## config.mk

```make
export PLATFORM = ihp-sg13g2
export DESIGN_NAME = fetch_stage
export DESIGN_NICKNAME = d
export VERILOG_FILES = /design/src/rtl/fetch_stage.sv
export SDC_FILE = /design/constraint.sdc
export NUM_CORES = 1
export LEC_CHECK = 0
export BUFFER_PORTS_ARGS = -buffer_cell sg13g2_buf_2
export CAP_MARGIN = 20
export CORE_MARGIN = 20
export CORE_UTILIZATION = 50
export CTS_CLUSTER_SIZE = 6
export DETAILED_ROUTE_END_ITERATION = 7
export PLACE_DENSITY = 0.72
export SETUP_SLACK_MARGIN = 0.15
export SYNTH_ARGS = -nofsm -noshare
export SYNTH_HDL_FRONTEND = slang
export SYNTH_SLANG_ARGS = --single-unit
```

## constraint.sdc

```tcl
create_clock -name clk -period 2.4 [get_ports clk]
set_input_delay 0.36 -clock clk [delete_from_list [all_inputs] [get_ports clk]]
set_output_delay 0.36 -clock clk [all_outputs]
set_load 0.01 [all_outputs]
```

## src/rtl/fetch_stage.sv

```systemverilog
// Instruction fetch front end: PC, single-outstanding imem requests, and a {pc, instr}
// fetch queue drained by decode over valid/ready; redirects flush and restart fetch.
module fetch_stage #(
  parameter int unsigned           ADDR_WIDTH  = 32,
  parameter int unsigned           INSTR_WIDTH = 32,
  parameter int unsigned           FQ_DEPTH    = 4,
  parameter logic [ADDR_WIDTH-1:0] RESET_PC    = '0
) (
  input  logic                        clk,
  input  logic                        rst_n,
  output logic                        imem_req_valid_o,
  input  logic                        imem_req_ready_i,
  output logic [ADDR_WIDTH-1:0]       imem_req_addr_o,
  input  logic                        imem_rsp_valid_i,
  input  logic [INSTR_WIDTH-1:0]      imem_rsp_data_i,
  output logic                        instr_valid_o,
  input  logic                        instr_ready_i,
  output logic [INSTR_WIDTH-1:0]      instr_o,
  output logic [ADDR_WIDTH-1:0]       pc_o,
  input  logic                        redirect_valid_i,
  input  logic [ADDR_WIDTH-1:0]       redirect_pc_i,
  output logic [$clog2(FQ_DEPTH):0]   fq_count_o
);

  localparam int unsigned PTR_W = $clog2(FQ_DEPTH);
  localparam int unsigned CNT_W = PTR_W + 1;

  typedef enum logic [1:0] {
    S_FETCH = 2'd0,
    S_WAIT  = 2'd1,
    S_DRAIN = 2'd2
  } state_e;

  state_e                  state_q, state_d;
  logic [ADDR_WIDTH-1:0]   pc_q, pc_d;
  logic [ADDR_WIDTH-1:0]   req_pc_q, req_pc_d;
  logic [PTR_W-1:0]        rd_ptr_q, rd_ptr_d;
  logic [PTR_W-1:0]        wr_ptr_q, wr_ptr_d;
  logic [CNT_W-1:0]        count_q, count_d;

  logic [INSTR_WIDTH-1:0]  fq_instr_q [FQ_DEPTH];
  logic [ADDR_WIDTH-1:0]   fq_pc_q    [FQ_DEPTH];

  logic                    req_valid_c;
  logic                    instr_valid_c;
  logic                    has_space_c;
  logic                    fq_empty_c;
  logic                    push_c;
  logic                    pop_c;
  logic                    unused_rpc_lsb_c;

  // Low two bits of the restart PC are forced to zero, so they are never consumed.
  assign unused_rpc_lsb_c = ^redirect_pc_i[1:0];

  // State, PC and queue bookkeeping registers.
  always_ff @(posedge clk or negedge rst_n) begin
    if (!rst_n) begin
      state_q  <= S_FETCH;
      pc_q     <= RESET_PC;
      req_pc_q <= '0;
      rd_ptr_q <= '0;
      wr_ptr_q <= '0;
      count_q  <= '0;
    end else begin
      state_q  <= state_d;
      pc_q     <= pc_d;
      req_pc_q <= req_pc_d;
      rd_ptr_q <= rd_ptr_d;
      wr_ptr_q <= wr_ptr_d;
      count_q  <= count_d;
    end
  end

  // Queue storage; only the slot at the write pointer changes on a push.
  always_ff @(posedge clk or negedge rst_n) begin
    if (!rst_n) begin
      for (int i = 0; i < int'(FQ_DEPTH); i++) begin
        fq_instr_q[i] <= '0;
        fq_pc_q[i]    <= '0;
      end
    end else if (push_c) begin
      fq_instr_q[wr_ptr_q] <= imem_rsp_data_i;
      fq_pc_q[wr_ptr_q]    <= req_pc_q;
    end
  end

  // Next-state, request and queue control.
  always_comb begin
    state_d       = state_q;
    pc_d          = pc_q;
    req_pc_d      = req_pc_q;
    rd_ptr_d      = rd_ptr_q;
    wr_ptr_d      = wr_ptr_q;
    count_d       = count_q;
    req_valid_c   = 1'b0;
    push_c        = 1'b0;

    has_space_c   = (count_q < CNT_W'(FQ_DEPTH));
    fq_empty_c    = (count_q == '0);
    instr_valid_c = ~fq_empty_c & ~redirect_valid_i;
    pop_c         = instr_valid_c & instr_ready_i;

    case (state_q)
      S_FETCH: begin
        req_valid_c = has_space_c & ~redirect_valid_i;
        if (req_valid_c && imem_req_ready_i) begin
          req_pc_d = pc_q;
          pc_d     = pc_q + ADDR_WIDTH'(4);
          state_d  = S_WAIT;
        end
      end
      S_WAIT: begin
        if (imem_rsp_valid_i) begin
          push_c  = ~redirect_valid_i;
          state_d = S_FETCH;
        end
      end
      S_DRAIN: begin
        if (imem_rsp_valid_i) begin
          state_d = S_FETCH;
        end
      end
      default: begin
        state_d = S_FETCH;
      end
    endcase

    if (push_c) begin
      wr_ptr_d = wr_ptr_q + PTR_W'(1);
    end
    if (pop_c) begin
      rd_ptr_d = rd_ptr_q + PTR_W'(1);
    end
    count_d = count_q + CNT_W'(push_c) - CNT_W'(pop_c);

    // Redirect overrides everything; an outstanding request not answered this cycle must be drained.
    if (redirect_valid_i) begin
      rd_ptr_d = '0;
      wr_ptr_d = '0;
      count_d  = '0;
      pc_d     = {redirect_pc_i[ADDR_WIDTH-1:2], 2'b00};
      if ((state_q != S_FETCH) && !imem_rsp_valid_i) begin
        state_d = S_DRAIN;
      end else begin
        state_d = S_FETCH;
      end
    end
  end

  // Outputs are forced to zero while reset is asserted.
  always_comb begin
    imem_req_valid_o = rst_n & req_valid_c;
    imem_req_addr_o  = rst_n ? pc_q : '0;
    instr_valid_o    = rst_n & instr_valid_c;
    instr_o          = (rst_n && !fq_empty_c) ? fq_instr_q[rd_ptr_q] : '0;
    pc_o             = (rst_n && !fq_empty_c) ? fq_pc_q[rd_ptr_q]    : '0;
    fq_count_o       = count_q;
  end

endmodule
```

# After elaboration in Yosys (flattened, before gate mapping)
# Cells that the tools add are included.
word_totals:
  register_bits: 329
  latch_bits: 0
  ramBits: 0
  mem_bits_ro: 0
  in_bits: 70
  word_cells: 82
  mem_count: 0
classes:
  add_sub_neg: 5
  n_mul: 0
  n_div: 0
  order_cmp: 4
  eq_ne: 4
  n_shift: 0
  mux: 29
  bitwise_logic: 9
  n_reduce_logical: 17
ops:
  columns: ["cell", "count"]
  rows:
  - ["2-to-1 mux 32 bit", 11]
  - ["bitwise mux 128 bit", 2]
  - ["binary-select mux 32 bit (select 2 bit)", 2]
  - ["demux 32 bit (select 2 bit)", 1]
  - ["adder 32 x 3 -> 32 bit (second input constant)", 1]
  - ["2-to-1 mux 2 bit", 8]
  - ["nonzero test 2 bit", 5]
  - [">= comparator 3 bit (second input constant)", 2]
  - ["inverter 2 -> 3 bit", 2]
  - ["AND reduction 2 bit", 3]
  - ["AND 1 bit", 5]
  - ["adder 2 x 1 -> 2 bit (second input constant)", 2]
  - ["logical AND 1 bit", 4]
  - ["one-hot mux 2 bit (2 select lines)", 1]
  - ["adder 3 x 1 -> 3 bit", 1]
  - ["logical NOT 3 bit", 1]
  - ["< comparator 3 x 1 -> 1 bit (second input constant)", 1]
  - ["< comparator 3 bit (second input constant)", 1]
  - ["2-to-1 mux 1 bit", 3]
  - ["2-to-1 mux 3 bit", 1]
  - ["inequality test 3 x 1 -> 1 bit (second input constant)", 1]
  - ["inequality test 3 bit (second input constant)", 1]
  - ["subtractor 3 x 1 -> 3 bit", 1]
  - ["== test 2 x 1 -> 1 bit (second input constant)", 1]
  - ["other kinds (5)", 7]

# Longest topological paths before layout
# Gate-level depths: netlist (run 1).
depth:
  depth_word: 6
  depth_mapped: 9
  ltp_nobuf: 5

# Worst setup path after synthesis (run 1)
# No wires, ideal clock.
synth_path:
  path_kind: "input-to-reg"
  startpoint: "input redirect_valid_i"
  endpoint: "register fq_pc_q[34] in the netlist's numbering"
  arrival_ns: 1.435
  setup_slack_ns: 0.843
  path_stages: 8
  n_path_buf: 4
  path_cell_list: "buf_1 -> or2_1 -> buf_1 -> nor3_1 -> and2_1 -> buf_2 -> buf_1 -> mux2_1"
synth_via:
  elab_chain_len: 3
synth_rtl:
  columns: ["element", "line_no", "source"]
  rows:
  - ["from (decl)", "20", "input logic redirect_valid_i,"]
  - ["inverter 1 bit", "114", "push_c = ~redirect_valid_i;"]
  - ["2-to-1 mux 1 bit", "113", "if (imem_rsp_valid_i) begin"]
  - ["2-to-1 mux 1 bit", "103", "case (state_q)"]
  - ["to (signal, indexed assignment)", "83", "fq_pc_q[wr_ptr_q] <= req_pc_q;"]
  - ["to (decl)", "42", "logic [ADDR_WIDTH-1:0] fq_pc_q [FQ_DEPTH];"]
# Every way passes these cells.
# A chain may end at the register's enable or synchronous reset.

# Worst setup path after layout (run 1)
layout_path:
  startpoint: "register rd_ptr_q[0]"
  endpoint: "output pc_o[9]"
layout_via:
  elab_chain_len: 5
layout_rtl:
  columns: ["element", "line_no", "source"]
  rows:
  - ["from (decl)", "37", "logic [PTR_W-1:0] rd_ptr_q, rd_ptr_d;"]
  - ["from (signal assigned)", "68", "rd_ptr_q <= rd_ptr_d;"]
  - ["inverter 2 -> 3 bit (implied by the code)", "156", "pc_o = (rst_n && !fq_empty_c) ? fq_pc_q[rd_ptr_q] : '0;"]
  - ["binary-select mux 32 bit (select 2 bit)", "156", null]
  - ["2-to-1 mux 32 bit (implied by the code) (2 in series)", "156", null]
  - ["2-to-1 mux 32 bit", "156", null]
  - ["to (decl)", "19", "output logic [ADDR_WIDTH-1:0] pc_o,"]
# Every way passes these cells. The select of a mux whose other input is x is not followed.

==> metrics.md, run 1 <==
| Metric | Value |
|---|---|
| Status | complete, no violations |
| Worst-skew pair later-pin latency | 0.33 ns |
| CTS root buf | buf_8 |
| Vias in the first global route | 10,300 |
| RSZ-0062 raised after global routing | false |
| Share of layout cells above drive strength 1 | 18.1% |
| Clock skew | 0.00813 ns |
| Tap cells | 0 |
| P per Cell Area | 482 nW/um^2 |
| Clock buffer count from CTS | 62 |
| Sequential cell area fraction in the yosys report | 58.2% |
| Setup TNS | 0 ns |
| Commonest non-fill, non-tap cells in the layout | dfrbpq_1 (317), mux2_1 (266), buf_2 (181) |
| Overflow after GRT | 0 |
| Core Region | 52,400 um^2 |
| First-pass GRT wire length | 75,000 um |
| Largest net degree at the start of global routing | 9 |
| Hold Buf Count CTS | 0 |
| Routed wire length per instance | 35.2 um |
| Worst-case clock buffer depth | 3 |
| Dpl hpwl | 36,300 um |
| Ant diodes | 0 |
| Commonest non-fill, non-tap cell in the layout | dfrbpq_1 |
| Nets@finish | 1,458 |
| Max Cap Viol | 0 |
| Element type at the critical path end | primary output |
| Fmax | 0.498 GHz |
| Synth warn | 1 |
| Top Ports | 171 |
| TritonRoute pass-1 iters | 5 |
| Worst slew pin tran | 0.509 ns |
| Synth cell types | 31 |
| Vias per inst | 6.68 |
| Post-place setup slack | 0.421 ns |
| Number of clock sinks | 317 |
| Arrival time at the worst endpoint | 1.65 ns |
| Worst reg2reg setup slack | 0.61 ns |
| Residual DRC | 0 |
| Hold Crit Class | in -> reg |
| All-Layer GR Usage | 8.62% |
| Final hold slack | 0.158 ns |
| Max Slew Vio Count | 0 |
| Mapped Area | 26,700 um^2 |
| Leakage | 1560 nW |
| Die footprint | 73,500 um^2 |
| IO buf count | 164 |
| # rows | 60 |
| Max-fanout violation count | 0 |
| Relative slew slack | 79.7% |
| Final setup fails | 0 |
| TritonCTS clock tree | done |
| Via count | 9,289 |
| Routed Antenna Nets | 0 |
| Crit Path Category | reg -> out |
| Final Hold Vio Count | 0 |
| DIE HEIGHT | 271 um |
| Cells after Synth | 1,092 |
| WL final | 48,900 um |
| Avg Inst Size Synth | 24.5 um^2 |
| RePlAce Congestion | 0.536 |
| Post-CTS setup buffers | 0 |
| Clock-pin slew on the worst setup and hold paths | 0.02 ns |
| FF+latch count, synth | 317 |
| Width of the chip | 271 um |
| Crit path required time | 2.04 ns |
| Setup ws final | 0.392 ns |
| Fillers | 2,452 |
| Startpoint Class | register |
| Layout overhead on the synthesized area | 17.7% |
| H-tree levels | 3 |
| Crit path time final | 2.01 ns |
| Iter 0 DRT Violations | 404 |
| Crit-path max FO | 8 |
| Cts repair resizes | 0 |
| Initial antenna violation count | 0 |
| Tot Pwr | 15.2 mW |
| Tcrit/Tclk final | 83.7% |
| Starting Density | 51.0% |
| Max rail drop VDD | 0.00647 V |
[layout make-up]
cell class	instances	area [um^2]	share of cell area [%]
flip-flops and latches	317	15500	49.4
multi-input cells	661	10300	32.8
clock buffers	65	2750	8.75
repair buffers	320	2710	8.61
inverters	22	120	0.381
tie cells	4	29.0	0.0923
clock inverters	1	5.44	0.0173
[power breakdown]
group          internal (mW)  switching (mW)  total (mW)
Sequential              8.10           0.337        8.44
Clock                   3.64            1.67        5.31
Combinational          0.953           0.468        1.42
Total                   12.7            2.47        15.2
[worst paths after layout]
path                             startpoint         endpoint  depth (start not counted)
max                             rd_ptr_q[0]          pc_o[9]                          5
min                        imem_rsp_valid_i       state_q[1]                          2
max reg2reg                      state_q[1]  fq_instr_q[122]                          6
min reg2reg                      fq_pc_q[8]       fq_pc_q[8]                          2
max in group asynchronous             rst_n      fq_pc_q[93]                          6
min in group asynchronous             rst_n       fq_pc_q[5]                          1
[sequential cells by signal (all words and copies together) (netlist names)]
register and flops:
fq_instr_q 128, fq_pc_q 120, pc_q 30, req_pc_q 30, fq_count_o 3, rd_ptr_q 2, state_q 2, wr_ptr_q 2
[critical path, stage by stage, from the launching register on]
cell	delay (ns)
dfrbpq_1	0.33
buf_2	0.23
buf_2	0.25
mux4_1	0.33
nor2b_1	0.09
buf_2	0.09
[layer usage]
metal / vias to the layer above / routed length, um / track usage (%)
Metal4: 0 / 555 / 0
Metal1: 4810 / - / -
Metal3: 91 / 23100 / 14.7
Metal5: - / 0 / 0
Metal2: 4388 / 25200 / 20.3
[cell families after synthesis]
kind of cell	after synthesis	synth area share, %
multiplexers	328	26.9
flip-flops	317	58.2
AND/OR/NAND/NOR	249	8.36
buffers and inverters	113	3.25
AO/OA/AOI/OAI	71	2.59
XOR/XNOR	13	0.707
other	1	0.0272
[cells in the mapped netlist, drive strengths merged]
cell    instances  share of area [%]
a221oi          1              0.054
nand4           8               0.33
a21oi          10               0.34
and2           34                1.2
dfrbpq        317                 58
nor4            9               0.45
or4             2               0.11
nand3b          5               0.24
a22oi          15               0.61
mux4           62                8.8
and4            4               0.22
mux2          266                 18
nor2b          66                2.2
nand2b         16               0.54
buf            91                2.8
nor2           28               0.76
nand3          12               0.41
a21o            4               0.19
xnor2           8               0.43
xor2            5               0.27
nor3           15               0.51
inv            22               0.45
o21ai          41                1.4
and3            1              0.048
or2             3               0.10
nand2          46                1.3
tielo           1              0.027
[per-stage QoR]
| stage | instance area [um^2] | utilization, % | cells |
|---|---|---|---|
| finish | 31400 | 60.0 | 1390 |
| global route | 31400 | 60.0 | 1390 |
| CTS | 31400 | 60.0 | 1390 |
| detailed placement | 28700 | 54.8 | 1324 |
| global placement | 28700 | 54.8 | 1324 |
| floorplan | 26700 | - | 1095 |
No activity file was read; power rests on OpenSTA's default activity.
==> run 2: changes to the inputs <==
==> constraint.sdc (replaced) <==
create_clock -name clk -period 2.1 [get_ports clk]
set_input_delay 0.315 -clock clk [delete_from_list [all_inputs] [get_ports clk]]
set_output_delay 0.315 -clock clk [all_outputs]
set_load 0.01 [all_outputs]
==> metrics.md, run 2 (synthesis results as in run 1) <==
| Metric | Value |
|---|---|
| All-Layer GR Usage | 8.70% |
| Top flop regs | fq_instr_q (128), fq_pc_q (120) |
| Setup TNS | 0 ns |
| TritonRoute pass-1 iters | 4 |
| Tap cells | 0 |
| Most flops, register | fq_instr_q |
| First-pass GRT wire length | 75,200 um |
| Fillers | 2,442 |
| RePlAce Congestion | 0.536 |
| Commonest non-fill, non-tap cell in the layout | dfrbpq_1 |
| Startpoint Class | register |
| Iter 0 DRT Violations | 359 |
| Crit path required time | 1.78 ns |
| Worst slew pin tran | 0.588 ns |
| Most used cell, CP | buf_1 |
| Initial antenna violation count | 0 |
| Overflow after GRT | 0 |
| Post-CTS setup buffers | 0 |
| Crit path time final | 1.80 ns |
| Cell area after placement | 28,800 um^2 |
| Layout overhead on the synthesized area | 18.1% |
| TritonCTS clock tree | done |
| Element type at the critical path end | primary output |
| Number of clock sinks | 317 |
| Dpl hpwl | 37,000 um |
| # rows | 60 |
| Commonest non-fill, non-tap cells in the layout | dfrbpq_1 (317), mux2_1 (266), buf_2 (189) |
| Leakage | 1550 nW |
| Crit Path Category | reg -> out |
| Max-fanout violation count | 0 |
| P per Cell Area | 549 nW/um^2 |
| Clock-pin slew on the worst setup and hold paths | 0.02 ns |
| Fmax | 0.554 GHz |
| Final Hold Vio Count | 0 |
| Final instance area | 31,500 um^2 |
| Ant diodes | 0 |
| CTS root buf | buf_8 |
| Routed Antenna Nets | 0 |
| Worst-skew pair later-pin latency | 0.33 ns |
| Multi-input gate area in the final layout | 10,300 um^2 |
| Max rail drop VDD | 0.0155 V |
| Clock buffer count from CTS | 62 |
| Via count | 9,285 |
| Crit path max-delay cell type | dfrbpq_1 |
| Starting Density | 51.0% |
| Worst path max stage delay | 0.23 ns |
| WL final | 49,100 um |
| Routed wire length per instance | 35.1 um |
| Vias per inst | 6.64 |
| Width of the chip | 271 um |
| Tot Pwr | 17.3 mW |
| Sequential cell area | 15,500 um^2 |
| Share of layout cells above drive strength 1 | 18.9% |
| Hold Buf Count CTS | 0 |
| Relative slew slack | 76.6% |
| Final setup fails | 0 |
| Worst-case clock buffer depth | 3 |
| Core Region | 52,400 um^2 |
| Clock skew | 0.0112 ns |
| Top Ports | 171 |
| H-tree levels | 3 |
| Largest net degree at the start of global routing | 9 |
| Crit-path max FO | 8 |
| Max Cap Viol | 0 |
| Number of flip-flops in the largest register | 128 |
| Cell Chain, Critical Path | nor3_1 -> nand2b_2 -> buf_1 -> buf_1 -> nor2b_1 -> buf_2 |
| Die footprint | 73,500 um^2 |
| Nets@finish | 1,466 |
| Max Slew Vio Count | 0 |
| IO buf count | 164 |
| Vias in the first global route | 10,400 |
| Cts repair resizes | 0 |
| Final hold slack | 0.129 ns |
| Residual DRC | 0 |
| Arrival time at the worst endpoint | 1.49 ns |
| Tcrit/Tclk final | 85.9% |
| RSZ-0062 raised after global routing | true |
| Hold Crit Class | in -> reg |
| Status | complete, no violations |
| DIE HEIGHT | 271 um |
-- run 2: metal layers --
layer	vias to the layer above	global-route usage, %	part of all wire [%]	wire [um]
Metal5	-	0	0	0
Metal4	0	0.0294	1.5	714
Metal3	97	14.7	46	22800
Metal2	4364	20.7	52	25600
Metal1	4824	-	-	-
-- run 2: final timing paths --
path | start | endpoint | slack [ns] | cells after the start
min in group asynchronous | rst_n | pc_q[10] | 0.42 | 2
worst min-delay path | imem_rsp_valid_i | state_q[1] | 0.13 | 2
max in group asynchronous | rst_n | fq_instr_q[115] | 0.72 | 6
worst max-delay path | fq_count_o[2] | instr_o[16] | 0.30 | 6
worst max register to register | state_q[1] | fq_pc_q[103] | 0.39 | 6
worst min register to register | fq_pc_q[8] | fq_pc_q[8] | 0.29 | 2
-- run 2: critical path, delay by kind of cell, from the launching register on --
kind | cells | cell delay [ns]
buf+inv | 3 | 0.49
simple gates | 3 | 0.44
flops | 1 | 0.23
-- run 2: where the power goes --
group,switching (mW),internal (mW)
registers,0.389,9.26
clock network,1.88,4.15
logic,0.538,1.10
-- run 2: per-stage QoR --
| stage | setup WS (ns) | instances | util (%) |
|---|---|---|---|
| 3_3_place_gp | 0.261 | 1332 | 54.9 |
| 3_5_place_dp | 0.211 | 1332 | 54.9 |
| 6_report | 0.296 | 1398 | 60.2 |
| 2_1_floorplan | 0.588 | 1095 | - |
| 5_1_grt | 0.150 | 1398 | 60.2 |
| 4_1_cts | 0.169 | 1398 | 60.2 |
-- run 2: area by class of cell --
cell class                 count  share of cell area [%]
sequential                   317                    49.2
tie                            4                  0.0920
clock buffer                  65                    8.73
clock inverter                 1                  0.0173
timing repair buffer         328                    8.88
inverter                      22                   0.380
multi-input combinational    661                    32.7
